File: src/rtl/draw_scheduler.sv
// Per-frame sequencer for the erase, wall and bird draw engines. It owns the single VGA plot port
// and handles game pacing, collision-driven game over, restart, and overrun/timeout monitoring.
module draw_scheduler #(
  parameter int X_W     = 8,
  parameter int Y_W     = 7,
  parameter int C_W     = 3,
  parameter int UPD_DIV = 4,
  parameter int TIMEOUT = 16383
) (
  input  logic           clk,
  input  logic           reset,
  input  logic           frame_tick,
  input  logic           go,
  input  logic           collision,
  input  logic           er_done,
  input  logic           wl_done,
  input  logic           bd_done,
  input  logic [X_W-1:0] er_x,
  input  logic [Y_W-1:0] er_y,
  input  logic [C_W-1:0] er_colour,
  input  logic           er_plot,
  input  logic [X_W-1:0] wl_x,
  input  logic [Y_W-1:0] wl_y,
  input  logic [C_W-1:0] wl_colour,
  input  logic           wl_plot,
  input  logic [X_W-1:0] bd_x,
  input  logic [Y_W-1:0] bd_y,
  input  logic [C_W-1:0] bd_colour,
  input  logic           bd_plot,
  output logic           er_start,
  output logic           wl_start,
  output logic           bd_start,
  output logic [X_W-1:0] vga_x,
  output logic [Y_W-1:0] vga_y,
  output logic [C_W-1:0] vga_colour,
  output logic           vga_plot,
  output logic           update_en,
  output logic           restart,
  output logic           game_over,
  output logic           overrun,
  output logic           timeout_err,
  output logic [2:0]     state
);

  typedef enum logic [2:0] {
    S_IDLE       = 3'd0,
    S_WAIT_FRAME = 3'd1,
    S_ERASE      = 3'd2,
    S_WALL       = 3'd3,
    S_BIRD       = 3'd4,
    S_UPDATE     = 3'd5,
    S_GAME_OVER  = 3'd6
  } state_t;

  localparam int FC_W = (UPD_DIV > 1) ? $clog2(UPD_DIV) : 1;
  localparam int WD_W = $clog2(TIMEOUT + 1);

  state_t          state_q, state_d;
  logic            entry_q;
  logic [WD_W-1:0] wd_cnt_q;
  logic [FC_W-1:0] frame_cnt_q, frame_cnt_d;
  logic            pending_q, pending_d;
  logic            latch_q, latch_d;
  logic            restart_q, restart_d;
  logic            overrun_q, overrun_d;
  logic            terr_q, terr_d;

  logic            in_engine;
  logic            in_frame;
  logic            wd_hit;
  logic            eng_done;
  logic            owner_done;
  logic            coll_now;
  logic            frame_wrap;

  assign in_engine  = (state_q == S_ERASE) || (state_q == S_WALL) || (state_q == S_BIRD);
  assign in_frame   = in_engine || (state_q == S_UPDATE);
  assign wd_hit     = in_engine && (wd_cnt_q == WD_W'(TIMEOUT - 1));
  assign coll_now   = (state_q == S_BIRD) && collision && bd_plot;
  assign frame_wrap = (frame_cnt_q == FC_W'(UPD_DIV - 1));

  always_comb begin
    eng_done = 1'b0;
    unique case (state_q)
      S_ERASE: eng_done = er_done;
      S_WALL:  eng_done = wl_done;
      S_BIRD:  eng_done = bd_done;
      default: eng_done = 1'b0;
    endcase
  end

  // A done coinciding with the start pulse belongs to a previous run, so it is dropped.
  assign owner_done = (eng_done && !entry_q) || wd_hit;

  always_comb begin
    state_d     = state_q;
    pending_d   = pending_q;
    latch_d     = latch_q;
    frame_cnt_d = frame_cnt_q;
    restart_d   = 1'b0;
    overrun_d   = overrun_q;
    terr_d      = terr_q;

    if (coll_now) latch_d = 1'b1;
    if (wd_hit)   terr_d  = 1'b1;
    if (frame_tick && in_frame) begin
      pending_d = 1'b1;
      overrun_d = 1'b1;
    end

    unique case (state_q)
      S_IDLE: begin
        if (go) begin
          restart_d = 1'b1;
          state_d   = S_WAIT_FRAME;
        end
      end
      S_WAIT_FRAME: begin
        if (frame_tick || pending_q) begin
          pending_d = 1'b0;
          state_d   = S_ERASE;
        end
      end
      S_ERASE: if (owner_done) state_d = S_WALL;
      S_WALL:  if (owner_done) state_d = S_BIRD;
      S_BIRD: begin
        // Include a collision seen in the done cycle itself.
        if (owner_done) state_d = (latch_q || coll_now) ? S_GAME_OVER : S_UPDATE;
      end
      S_UPDATE: begin
        frame_cnt_d = frame_wrap ? '0 : frame_cnt_q + FC_W'(1);
        state_d     = S_WAIT_FRAME;
      end
      S_GAME_OVER: begin
        if (go) begin
          restart_d   = 1'b1;
          latch_d     = 1'b0;
          frame_cnt_d = '0;
          state_d     = S_WAIT_FRAME;
        end
      end
      default: state_d = S_IDLE;
    endcase
  end

  always_ff @(posedge clk or posedge reset) begin
    if (reset) begin
      state_q     <= S_IDLE;
      entry_q     <= 1'b0;
      wd_cnt_q    <= '0;
      frame_cnt_q <= '0;
      pending_q   <= 1'b0;
      latch_q     <= 1'b0;
      restart_q   <= 1'b0;
      overrun_q   <= 1'b0;
      terr_q      <= 1'b0;
    end else begin
      state_q     <= state_d;
      entry_q     <= (state_d != state_q);
      frame_cnt_q <= frame_cnt_d;
      pending_q   <= pending_d;
      latch_q     <= latch_d;
      restart_q   <= restart_d;
      overrun_q   <= overrun_d;
      terr_q      <= terr_d;
      if (state_d != state_q) wd_cnt_q <= '0;
      else if (in_engine)     wd_cnt_q <= wd_cnt_q + WD_W'(1);
    end
  end

  // Pixel port mux: zero latency, idle states drive an all-zero, non-plotting pixel.
  always_comb begin
    vga_x      = '0;
    vga_y      = '0;
    vga_colour = '0;
    vga_plot   = 1'b0;
    unique case (state_q)
      S_ERASE: begin
        vga_x = er_x; vga_y = er_y; vga_colour = er_colour; vga_plot = er_plot;
      end
      S_WALL: begin
        vga_x = wl_x; vga_y = wl_y; vga_colour = wl_colour; vga_plot = wl_plot;
      end
      S_BIRD: begin
        vga_x = bd_x; vga_y = bd_y; vga_colour = bd_colour; vga_plot = bd_plot;
      end
      default: begin
        vga_x = '0; vga_y = '0; vga_colour = '0; vga_plot = 1'b0;
      end
    endcase
  end

  assign er_start    = entry_q && (state_q == S_ERASE);
  assign wl_start    = entry_q && (state_q == S_WALL);
  assign bd_start    = entry_q && (state_q == S_BIRD);
  assign update_en   = (state_q == S_UPDATE) && frame_wrap;
  assign restart     = restart_q;
  assign game_over   = (state_q == S_GAME_OVER);
  assign overrun     = overrun_q;
  assign timeout_err = terr_q;
  assign state       = state_q;

endmodule

File: config.mk
export PLATFORM = ihp-sg13g2
export DESIGN_NAME = draw_scheduler
export DESIGN_NICKNAME = d
export VERILOG_FILES = /design/src/rtl/draw_scheduler.sv
export SDC_FILE = /design/constraint.sdc
export NUM_CORES = 1
export LEC_CHECK = 0
export ABC_AREA = 1
export ABC_CLOCK_PERIOD_IN_PS = 1300
export BUFFER_PORTS_ARGS = -buffer_cell sg13g2_buf_4
export CAP_MARGIN = 20
export CORE_ASPECT_RATIO = 0.75
export CORE_UTILIZATION = 43
export CTS_CLUSTER_SIZE = 7
export DETAILED_ROUTE_END_ITERATION = 8
export PLACE_DENSITY = 0.75
export SYNTH_ARGS = -nofsm -noshare
export SYNTH_HDL_FRONTEND = slang
export SYNTH_SLANG_ARGS = --single-unit
export TNS_END_PERCENT = 1
File: constraint.sdc
create_clock -name clk -period 1.3 [get_ports clk]
set_input_delay 0.195 -clock clk [delete_from_list [all_inputs] [get_ports clk]]
set_output_delay 0.195 -clock clk [all_outputs]
set_load 0.1 [all_outputs]
==> After elaboration in Yosys (flattened, before gate mapping) <==
Index checks and enable logic that the tools add are counted.
{ "totals": {"input_bits": 65, "out_inout_bits": 30, "ff_bits": 25} }
{ "classes": {"reduce_logical": 21, "n_mux": 25, "n_addsub": 2, "eq_ne": 10} }
{ "ops": {"columns": ["op", "n"], "rows": [
  ["two-way mux 14 bit", 2],
  ["one-hot mux 8 bit (3 select lines)", 1],
  ["one-hot mux 7 bit (3 select lines)", 1],
  ["one-hot mux 3 bit (6 select lines)", 1],
  ["two-way mux 3 bit", 5],
  ["adder 14 x 1 -> 14 bit, second input constant", 1],
  ["== test 14 bit, second input constant", 1],
  ["== test 3 bit, second input constant", 3],
  ["logical AND 1 bit", 9],
  ["one-hot mux 3 bit (3 select lines)", 1],
  ["two-way mux 1 bit", 8],
  ["== test 3 x 2 -> 1 bit, second input constant", 2],
  ["logical OR 1 bit", 6],
  ["two-way mux 2 bit", 3],
  ["one-hot mux 1 bit (3 select lines)", 2],
  ["one-hot mux 2 bit (2 select lines)", 1],
  ["nonzero test 2 bit", 2],
  ["== test 3 x 1 -> 1 bit, second input constant", 1],
  ["logical NOT 3 bit", 1],
  ["!= test 3 bit", 1],
  ["adder 2 x 1 -> 2 bit, second input constant", 1],
  ["== test 2 bit, second input constant", 1],
  ["!= test 2 bit, second input constant", 1],
  ["AND reduction 2 bit", 1],
  ["other kinds (2)", 2]
]} }

==> Longest topological paths before layout <==
Gate-level depths: netlist of run 1.
{ "depth": {"depth_word": 9, "ltp_mapped": 15} }

==> Worst setup path before layout of run 1 <==
OpenSTA, ideal clock, no wires.
{ "synth_timing": {"path_type": "register to register", "from": "reg state_q[1], in the netlist state[1]", "to": "reg wd_cnt_q[0]", "required_time_ns": 1.178, "slack_ns": -1.328, "arrival_ns": 2.506, "period_less_slack_ns": 2.628, "path_stages_with_launch": 12, "cell_sequence": "dfrbpq_1 > inv_1 > nor3_1 > inv_1 > nor2_1 > nor2_1 > a22oi_1 > nand2_1 > nor2_1 > nand2_2 > buf_2 > nor2b_1"} }
{ "synth_via": {"word_cells_on_any_way": 27} }
{ "synth_lines": {"columns": ["item", "line_no", "source"], "rows": [
  ["start: declaration", "58", "state_t state_q, state_d;"],
  ["start signal: assignment", "158", "state_q <= state_d;"],
  ["== test 3 bit *", null, null],
  ["named net game_over", "39", "output logic game_over,"],
  ["OR reduction 2 bit (no line) *", null, null],
  ["one-hot mux 3 bit (6 select lines) *", "111", "unique case (state_q)"],
  ["!= test 3 bit *", "166", "if (state_d != state_q) wd_cnt_q <= '0;"],
  ["two-way mux 14 bit / nonzero test 2 bit (equally long branches)", null, null],
  ["end signal: assignment", "167", "else if (in_engine) wd_cnt_q <= wd_cnt_q + WD_W'(1);"],
  ["end: declaration", "60", "logic [WD_W-1:0] wd_cnt_q;"]
]} }
The timed path passes the listed nets; every way through them passes the cells marked *.
A chain may end at the register's enable or synchronous reset.

==> Final worst setup path of run 1 <==
{ "layout_timing": {"from": "reg state_q[1], in the netlist state[1]", "to": "reg wd_cnt_q[13]"} }
{ "layout_via": {"elab_chain_cells": 9, "word_cells_on_any_way": 27} }
{ "layout_lines": {"columns": ["item", "line_no"], "rows": [
  ["== test 3 bit / == test 3 x 2 -> 1 bit (equally long branches)", null],
  ["logical AND 1 bit / logical OR 1 bit (equally long branches) (2 in series)", "79, 76"],
  ["logical OR 1 bit / logical AND 1 bit (equally long branches)", "128, 78"],
  ["two-way mux 2 bit / logical OR 1 bit (equally long branches)", "128, 93"],
  ["two-way mux 3 bit, on equally long branches", "128, 124, 125"],
  ["one-hot mux 3 bit (6 select lines)", "111"],
  ["!= test 3 bit", "166"],
  ["two-way mux 14 bit / nonzero test 2 bit (equally long branches)", null]
]} }
Parallel ways exist; a longest one is shown, timed or not.

==> reports/metrics.yaml, run 1 <==
grt_usage_pct: 8.86
yosysWarnings: 1
netlist_instances: 243
metal4WireLength_um: 123
slew_headroom_pct: 91.4
wl_metal2_mm: 5.45
use_metal2_pct: 24.7
start_kind: "flop"
ys_seq_area_share_pct: 40.2
drv_cap: 0
outcome: "finished, violations left"
cts-root-buf: "buf_4"
hold_start: "go"
grtUsagemetal4_pct: 0
htreeDepth: 2
critPathLaunch: "state[1]"
routed_wl_mm: 9.07
crit_type: "reg -> reg"
post-route-min-period_ns: 1.38
drv_fanout: 0
tns_ns: -1.28
worst_pin_slew_ns: 0.216
ir_drop_uv: 10900
whs_path_depth: 2
hp-class: "in -> reg"
synth_nets: 308
grt_max_degree: 9
fin_worst_skew_ns: 0.00408
grt-ovfl-total: 0
final.setup.worst_slack_ns: -0.0792
crit_fanout: 5
grt_pass1_vias: 2098
tritoncts: "built"
finalPower_mw: 5.12
hold_end: "latch_q"
drc: 0
dp_hpwl_mm: 7.35
fin_crit_sh_pct: 106
synth.distinct_cells: 24
ys_seq_elements: 25
route.metal3.wl_mm: 3.50
die_x_um: 132
r2r_cells: 13
fp.dieH_um: 108
r2r_start: "state[1]"
finalSetupViolCount: 31
fmax_mhz: 725
drive_gt1_share_pct: 38.2
wl_per_cell_um: 23.1
core.rowCount: 18
leakage_nw: 138
via_count: 2084
syn2layout_area_growth_pct: 71.8
drtIter0Drc: 88
clk_latency_ns: 0.20
cp-end-kind: "flop"
antenna_found_initial: 0
reg2reg_to: "wd_cnt_q[13]"
grt_pass1_wl_mm: 13.8
final_max_slew_viol_count: 0
viasPerCell: 5.30
num_tap_cells: 0
fin_area_um2: 5240
metal3_usage_pct: 12.7
num_antenna_cells: 0
r2r_setup_slack_ns: -0.08
antenna_left: 0
initial_core_util_pct: 46.2
hold_viol_final: 0
io_buffers: 94
worstPathArrival_ns: 1.45
cts_buffers: 5
boundaryPins: 95
grt_busiest_layer: "Metal2"
coreArea_um2: 6600
fin_nets: 457
violations: "negative setup slack"
final_util_pct: 79.4
first_pass_iters: 4
power_density_nw_per_um2: 978
dpl_cell_area_um2: 4710
worstPathRequired_ns: 1.37
die-area_um2: 14300
syn_area_um2: 3050
gp_congestion: 0.473
rsz0062_at_grt: "true"
clockBufferDepth: 2
cts.sinks: 25
synth.avg_cell_area_um2: 12.5
cts.reportedPaths.clkPinSlew_ns: 0.05
-- layout by cell type (no fill, tap or decap), types with 8 or more instances in the layout --
| cell | n |
|---|---|
| buf_4 | 82 |
| nand2_1 | 71 |
| buf_1 | 39 |
| nand3_1 | 29 |
| buf_8 | 24 |
| dfrbpq_1 | 22 |
| inv_1 | 20 |
| nor2b_1 | 19 |
| nand2_2 | 12 |
| buf_2 | 9 |
| nor2_1 | 8 |
-- stage by stage --
stage | hold slack [ns] | cells | worst slack [ns]
finish | 0.157 | 393 | -0.0792
global route | 0.156 | 393 | -0.205
CTS | 0.151 | 390 | -0.0407
detailed placement | 0.278 | 370 | -0.0428
global placement | 0.279 | 370 | -0.00965
floorplan | 0.267 | 243 | -0.480
-- worst max path at each step --
stage,endpoint
after global routing,wd_cnt_q[8]
after detailed placement,wd_cnt_q[3]
after CTS,wd_cnt_q[10]
after floorplan,wd_cnt_q[0]
after global placement,wd_cnt_q[6]
final,wd_cnt_q[13]
-- synth_stat cells, drive strengths merged --
cell type	count	area, um2
nand2	83	617
nand3	29	263
dfrbpq	25	1220
inv	21	122
nor2b	21	191
nor2	15	116
nor3	8	87.1
a21oi	7	63.5
buf	7	52.6
xnor2	7	102
o21ai	6	54.4
a22oi	4	43.4
nand4	3	32.7
nand2b	2	18.1
xor2	2	29.0
and2	1	9.07
nand3b	1	12.7
nor4	1	10.9
-- layer usage --
| layer | vias up | part of all wire (%) |
|---|---|---|
| Metal1 | 1099 | - |
| Metal5 | - | 0 |
| Metal3 | 36 | 39 |
| Metal2 | 949 | 60 |
| Metal4 | 0 | 1.4 |
-- critical path, cell delays in order (launching register included) --
cell	delay (ns)
dfrbpq_2	0.21
nor3_2	0.17
buf_1	0.12
nand3_1	0.09
nand3_1	0.06
nand2_1	0.07
nand2_2	0.05
nand2_2	0.05
nand2_2	0.04
nand2_2	0.06
nor2_2	0.07
nand2_2	0.11
buf_1	0.11
nor2b_2	0.05
-- flip-flops by register name (all words and copies together) (netlist names) --
name,count
wd_cnt_q,14
state,3
frame_cnt_q,2
entry_q,1
latch_q,1
overrun,1
pending_q,1
restart,1
timeout_err,1
-- power by group --
group / internal, mW / switching (mW)
combinational: 1.33 / 2.20
sequential: 1.22 / 0.0534
clock: 0.149 / 0.170
-- cells by family (layout without fill, tap and decap cells) --
| kind of cell | count (synthesis) | count (layout) | synth area share [%] |
|---|---|---|---|
| flops | 25 | 25 | 40.2 |
| compound gates | 17 | 17 | 5.29 |
| simple gates | 164 | 164 | 44.5 |
| buf+inv | 28 | 178 | 5.71 |
| xor+xnor | 9 | 9 | 4.29 |
-- repair_timing --
action | CTS | global route
gates cloned | 0 | 0
pin swaps | 5 | 8
setup endpoints to repair | 34 | 36
hold buffers | 0 | 0
gates resized for setup | 35 | 17
setup buffers | 12 | 4
-- final cells by class --
type	instances	area, um2
clock buffers	5	72.6
clock inverters	3	16.3
fillers	288	1360
inverters	21	125
multi-input cells	190	1740
flip-flops and latches	25	1230
repair buffers	149	2050
(Power assumes the default switching activity.)
==> run 2, diff against run 1 <==
Settings changed: ABC_AREA 1 to 0, CORE_UTILIZATION 43 to 44, PLACE_DENSITY 0.75 to default, PLACE_DENSITY_LB_ADDON from default to 0.15.
==> reports/metrics.yaml, run 2 <==
outcome: "finished clean"
path_cells: "nand2b_2 > nor2_2 > buf_8 > nand2_1 > o21ai_1 > buf_8"
hold_start: "collision"
crit_family: "simple AND/OR/NAND/NOR gates"
ir_drop_uv: 16700  # +53%
hp-class: "in -> reg"
core.rowCount: 19  # +1
drc: 0  # unchanged
synth.distinct_cells: 27  # +13%
final_max_slew_viol_count: 0  # unchanged
tritoncts: "built"
fin_worst_skew_ns: 0.00775  # +0.00367 ns
worstPathRequired_ns: 1.11  # -0.26 ns
cp_slowest_cell: "dfrbpq_2"
p_clk_share_pct: 5.8  # -0.4 points
reg2reg_to: "wd_cnt_q[8]"
post-route-min-period_ns: 1.27  # -0.111 ns
initial_core_util_pct: 46.3  # +0.070 points
clockBufferDepth: 2  # unchanged
synth_top_cell_area_share_pct: 37.1  # -3.1 points
coreArea_um2: 7140  # +8.2%
fin_hold_ws_ns: 0.186  # +0.0292 ns
crit_fanout: 8  # +3
grt_pass1_vias: 2104  # +0.29%
ys_seq_elements: 25  # unchanged
final_cell_mix: "84 x buf_4, 33 x a21oi_1, 28 x nand2_1"
fp.dieH_um: 110  # +2.0%
yosysWarnings: 1  # unchanged
first_pass_iters: 4  # unchanged
grt-ovfl-total: 0  # unchanged
fin_nets: 441  # -3.5%
pwr-share-seq_pct: 23.6  # -1.2 points
fmax_mhz: 788  # +8.7%
finalSetupViolCount: 0  # -100%
antenna_left: 0  # unchanged
syn_area_um2: 3300  # +8.3%
swShare_pct: 48.5  # +1.2 points
routed_wl_mm: 9.32  # +2.7%
dpl_cell_area_um2: 4790  # +1.6%
max_stage_delay_ns: 0.20  # about the same
cts.sinks: 25  # unchanged
antenna_found_initial: 0  # unchanged
cts_buffers: 5  # unchanged
ys_top_cells_by_area: "dfrbpq_1 37%, a21oi_1 9.1%, nand2_1 7.3%"
final_common_cell: "buf_4"
die-area_um2: 14900  # +4.1%
synth_nets: 311  # +0.97%
p_int_mw: 2.83  # +5.1%
fillers: 328  # +14%
viasPerCell: 5.68  # +7.2%
r2r_start: "state[1]"
metal4WireLength_um: 268  # +120%
drv_fanout: 0  # unchanged
top_register: "wd_cnt_q"
fin_area_um2: 5330  # +1.7%
via_count: 2143  # +2.8%
r2r_cells: 8  # -5
boundaryPins: 95  # unchanged
worst_pin_slew_ns: 0.235  # +0.0192 ns
start_kind: "flop"
htreeDepth: 2  # unchanged
cts-root-buf: "buf_4"
grt_max_degree: 9  # unchanged
fin_crit_sh_pct: 97.6  # -8.5 points
pwr-share-comb_pct: 70.6  # +1.7 points
synth.avg_cell_area_um2: 13.4  # +7.0%
die_x_um: 135  # +2.1%
largest_register_ffs: 14  # unchanged
tns_ns: 0  # +1.28 ns
whs_path_depth: 3  # +1
gp_congestion: 0.509  # +7.6%
synth_top_area_cell: "dfrbpq_1"
syn2layout_area_growth_pct: 61.3
top_layer: "Metal5"
synth_ff_type: "dfrbpq_1"
cp-end-kind: "output port"
power_density_nw_per_um2: 1030  # +5.7%
io_buffers: 94  # unchanged
cts_hold_buf: 0  # unchanged
leakage_nw: 165  # +20%
hold_end: "latch_q"
synth_top_cells_by_count: "33 x a21oi_1, 33 x nand2_1, 25 x dfrbpq_1, 25 x o21ai_1, 24 x and2_1"
grt_pass1_wl_mm: 13.9  # +0.94%
route.metal3.wl_mm: 4.04  # +15%
num_tap_cells: 0  # unchanged
drv_cap: 0  # unchanged
crit_type: "reg -> out"
clk_latency_ns: 0.20  # about the same
cts.reportedPaths.clkPinSlew_ns: 0.05  # about the same
finalPower_mw: 5.50  # +7.5%
hold_viol_final: 0  # unchanged
wl_metal2_mm: 4.99  # -8.4%
num_antenna_cells: 0  # unchanged
crit_top_cell: "buf_8"
netlist_instances: 246  # +1.2%
power_switching_mw: 2.67  # +10%
dp_hpwl_mm: 7.54  # +2.7%
drive_gt1_share_pct: 39.5  # +1.4 points
drtIter0Drc: 119  # +35%
worstPathArrival_ns: 1.07  # -0.38 ns
wl_per_cell_um: 24.7  # +7.1%
cp_num_buf_inv: 2  # unchanged
grt_usage_pct: 8.26  # -0.60 points
rsz0062_at_grt: "true"
ys_seq_area_share_pct: 37.1  # -3.1 points
r2r_setup_slack_ns: 0.06  # +0.14 ns
slew_headroom_pct: 90.6  # -0.77 points
## run 2: cell types whose count changed in the layout (fill, tap and decap cells not counted), sizes merged, moves of 13 or more
cell,before,now
nor2b,21,5
a21oi,7,33
and2,1,24
inv,24,11
o21ai,6,25
nand3,29,11
nand2,83,33
## run 2: per-layer routing
| layer | track usage (%) | up-vias |
|---|---|---|
| Metal5 | 0 | - |
| Metal4 | 0 | 6 |
| Metal3 | 13.4 | 45 |
| Metal2 | 20.3 | 975 |
| Metal1 | - | 1117 |
## run 2: power groups by stage
stage	sequential [mW]	combinational [mW]	clock, mW
6_report	1.30	3.88	0.320
5_1_grt	1.31	4.09	0.356
4_1_cts	1.30	3.62	0.323
3_5_place_dp	1.32	3.23	0
3_3_place_gp	1.31	3.23	0
2_1_floorplan	1.49	2.32	0
## run 2: worst max path at each step
stage | depth (start not counted) | endpoint | from
floorplan | 5 | vga_x[2] | state[0]
global placement | 8 | wd_cnt_q[8] | state[1]
detailed placement | 8 | wd_cnt_q[8] | state[1]
CTS | 6 | vga_y[5] | state[2]
global route | 6 | vga_x[4] | state[1]
finish | 6 | vga_y[1] | state[1]
## run 2: area by class of cell
class | count | area (um2) | share of cell area (%)
Sequential cell | 25 | 1230 | 23.1
Timing Repair Buffer | 141 | 2060 | 38.6
Inverter | 8 | 45.4 | 0.852
Multi-Input combinational cell | 195 | 1900 | 35.7
Clock buffer | 5 | 72.6 | 1.36
Clock inverter | 3 | 16.3 | 0.307
## run 2: worst register-to-register path: cells and delay by family (launching register included)
family                 cells  stage delay [ns]
AO/OA/AOI/OAI              1             0.10
XOR/XNOR                   1             0.16
buffers and inverters      3             0.33
flip-flops                 1             0.20
AND/OR/NAND/NOR            3             0.33
## run 2: timing repair
item / in CTS / in global routing
pin swaps: 4 / 11
setup buffers: 1 / 11
resized for setup: 30 / 30
endpoints found under the setup margin: 21 / 39
## run 2: kinds of logic (layout without fill, tap and decap cells)
family          after synthesis  after routing  share of synthesized area [%]
compound gates               65             65                           18.5
xor+xnor                     11             11                           4.84
buf+inv                      26            157                           6.81
flops                        25             25                           37.1
mux                           1              1                          0.549
simple gates                118            118                           32.3
## run 2: metrics by stage
stage	setup WS (ns)	instances	utilization (%)
after floorplan	-0.344	246	-
after global placement	0.0490	357	67.1
after detailed placement	-0.0185	357	67.1
after CTS	-0.00362	366	71.4
after global routing	-0.0362	377	74.6
final	0.0315	377	74.6
==> run 3, diff against run 2 <==
Settings changed: CORE_MARGIN from default to 25.
==> reports/metrics.yaml, run 3 (synthesized netlist as in run 2, its figures left out) <==
outcome: "finished clean"
r2r_start: "state[2]"
drv_fanout: 0  # unchanged
grt_pass1_vias: 2141  # +1.8%
antenna_found_initial: 0  # unchanged
cts-root-buf: "buf_4"
worstPathArrival_ns: 1.09  # +0.02 ns
post-route-min-period_ns: 1.28  # +0.0164 ns
grt_usage_pct: 7.15  # -1.1 points
worst_pin_slew_ns: 0.237  # +0.00200 ns
fin_area_um2: 5280  # -0.78%
hold_viol_final: 0  # unchanged
num_antenna_cells: 0  # unchanged
fp.dieH_um: 125  # +14%
first_pass_iters: 4  # unchanged
gp_congestion: 0.603  # +18%
r2r_cells: 6  # -2
wl_metal2_mm: 5.84  # +17%
drtIter0Drc: 103  # -13%
die_x_um: 150  # +11%
boundaryPins: 95  # unchanged
cp_slowest_cell: "dfrbpq_2"
coreArea_um2: 7140  # unchanged
reg2reg_to: "wd_cnt_q[5]"
fin_hold_ws_ns: 0.188  # +0.00185 ns
syn2layout_area_growth_pct: 60.0
drive_gt1_share_pct: 38.8  # -0.69 points
num_tap_cells: 0  # unchanged
final_cell_mix: "83 x buf_4, 33 x a21oi_1, 29 x buf_1"
cts_hold_buf: 0  # unchanged
cp-end-kind: "output port"
swShare_pct: 49.1  # +0.59 points
metal4WireLength_um: 176  # -34%
clk_latency_ns: 0.19  # about the same
worstSetupEndpoint: "vga_x[5]"
fmax_mhz: 778  # -1.3%
io_buffers: 94  # unchanged
drc: 0  # unchanged
grt-ovfl-total: 0  # unchanged
finalPower_mw: 5.48  # -0.49%
final_max_slew_viol_count: 0  # unchanged
path_cells: "nand2b_2 > nor2_2 > buf_8 > nand2_1 > o21ai_1 > buf_8"
ir_drop_uv: 24600  # +48%
core.rowCount: 19  # unchanged
worstPathRequired_ns: 1.11  # about the same
fin_worst_skew_ns: 0.00228  # -0.00548 ns
hp-class: "in -> reg"
viasPerCell: 5.63  # -1.0%
dp_hpwl_mm: 8.22  # +8.9%
p_int_mw: 2.79  # -1.6%
crit_fanout: 8  # unchanged
fin_crit_sh_pct: 98.8  # +1.3 points
fin_nets: 440  # -0.23%
crit_type: "reg -> out"
pre_cts_slack_ns: -0.0296  # -0.0112 ns
clockBufferDepth: 2  # unchanged
power_density_nw_per_um2: 1040  # +0.30%
wl_per_cell_um: 26.9  # +9.0%
finalSetupViolCount: 0  # unchanged
crit_top_cell: "buf_8"
initial_core_util_pct: 46.3  # unchanged
via_count: 2115  # -1.3%
drv_cap: 0  # unchanged
final_common_cell: "buf_4"
routed_wl_mm: 10.1  # +8.7%
top_register: "wd_cnt_q"
grt_max_degree: 9  # unchanged
max_stage_delay_ns: 0.20  # about the same
start_kind: "flop"
cts.sinks: 25  # unchanged
pwr-share-seq_pct: 24.1  # +0.5 points
antenna_left: 0  # unchanged
dpl_cell_area_um2: 4770  # -0.42%
cts_buffers: 5  # unchanged
pwr-share-comb_pct: 70.1  # -0.5 points
leakage_nw: 166  # +0.80%
rsz0062_at_grt: "true"
final.setup.worst_slack_ns: 0.0152  # -0.0164 ns
slew_headroom_pct: 90.5  # about the same
grt_pass1_wl_mm: 15.0  # +8.0%
htreeDepth: 2  # unchanged
route.metal3.wl_mm: 4.11  # +1.9%
power_switching_mw: 2.69  # +0.72%
tritoncts: "built"
die-area_um2: 18800  # +26%
r2r_setup_slack_ns: 0.05  # about the same
cts.reportedPaths.clkPinSlew_ns: 0.05  # about the same
critPathLaunch: "state[1]"
largest_register_ffs: 14  # unchanged
p_clk_share_pct: 5.9  # about the same
tns_ns: 0  # unchanged
[run 3: changes by cell type in the layout (fill, tap and decap cells not counted)]
cell	delta
buf_4	-1
buf_8	-2
nand2_2	+4
nand2_1	-4
nor2b_2	-1
buf_1	+5
buf_2	-3
nor2b_1	+1
[run 3: cell type report]
| class | instances | area (um2) |
|---|---|---|
| Timing Repair Buffer | 140 | 2000 |
| Clock buffer | 5 | 72.6 |
| Fill cell | 333 | 1850 |
| Multi-Input combinational cell | 195 | 1910 |
| Clock inverter | 3 | 16.3 |
| Inverter | 8 | 45.4 |
| Sequential cell | 25 | 1230 |
[run 3: worst max-delay path: cells and delay by family, from the launching register on]
| family | cells | cell delay [ns] |
|---|---|---|
| and+or+nand+nor | 3 | 0.34 |
| DFF | 1 | 0.20 |
| AOI/OAI and AO/OA | 1 | 0.08 |
| buffers and inverters | 2 | 0.28 |
[run 3: how the worst min path moves through the flow]
stage,from,endpoint,slack [ns],cells after the start
floorplan,pending_q,pending_q,0.27,2
global placement,timeout_err,timeout_err,0.28,1
detailed placement,overrun,overrun,0.28,1
CTS,go,restart,0.18,3
global route,frame_tick,overrun,0.18,2
finish,go,restart,0.19,3
[run 3: power by group through the flow]
stage | logic [mW] | clock network, mW | registers, mW
after global placement | 3.20 | 0 | 1.34
after global routing | 4.05 | 0.356 | 1.33
final | 3.84 | 0.321 | 1.32
after detailed placement | 3.23 | 0 | 1.35
after floorplan | 2.32 | 0 | 1.49
after CTS | 3.64 | 0.326 | 1.33
[run 3: repair_timing]
| action | in CTS | in global routing |
|---|---|---|
| setup endpoints to repair | 20 | 37 |
| pin swaps | 3 | 15 |
| gates resized for setup | 32 | 22 |
| setup buffers | 5 | 9 |
[run 3: per-stage QoR]
step / std cells / utilization (%)
2_1_floorplan: 246 / -
3_3_place_gp: 354 / 66.8
3_5_place_dp: 354 / 66.8
4_1_cts: 367 / 71.7
5_1_grt: 376 / 74.0
6_report: 376 / 74.0
[run 3: per-layer routing]
layer | global-route usage, % | up-vias | share of wire, %
Metal1 | - | 1115 | -
Metal2 | 18.7 | 962 | 58
Metal3 | 10.7 | 38 | 41
Metal4 | 0 | 0 | 1.7
Metal5 | 0 | - | 0
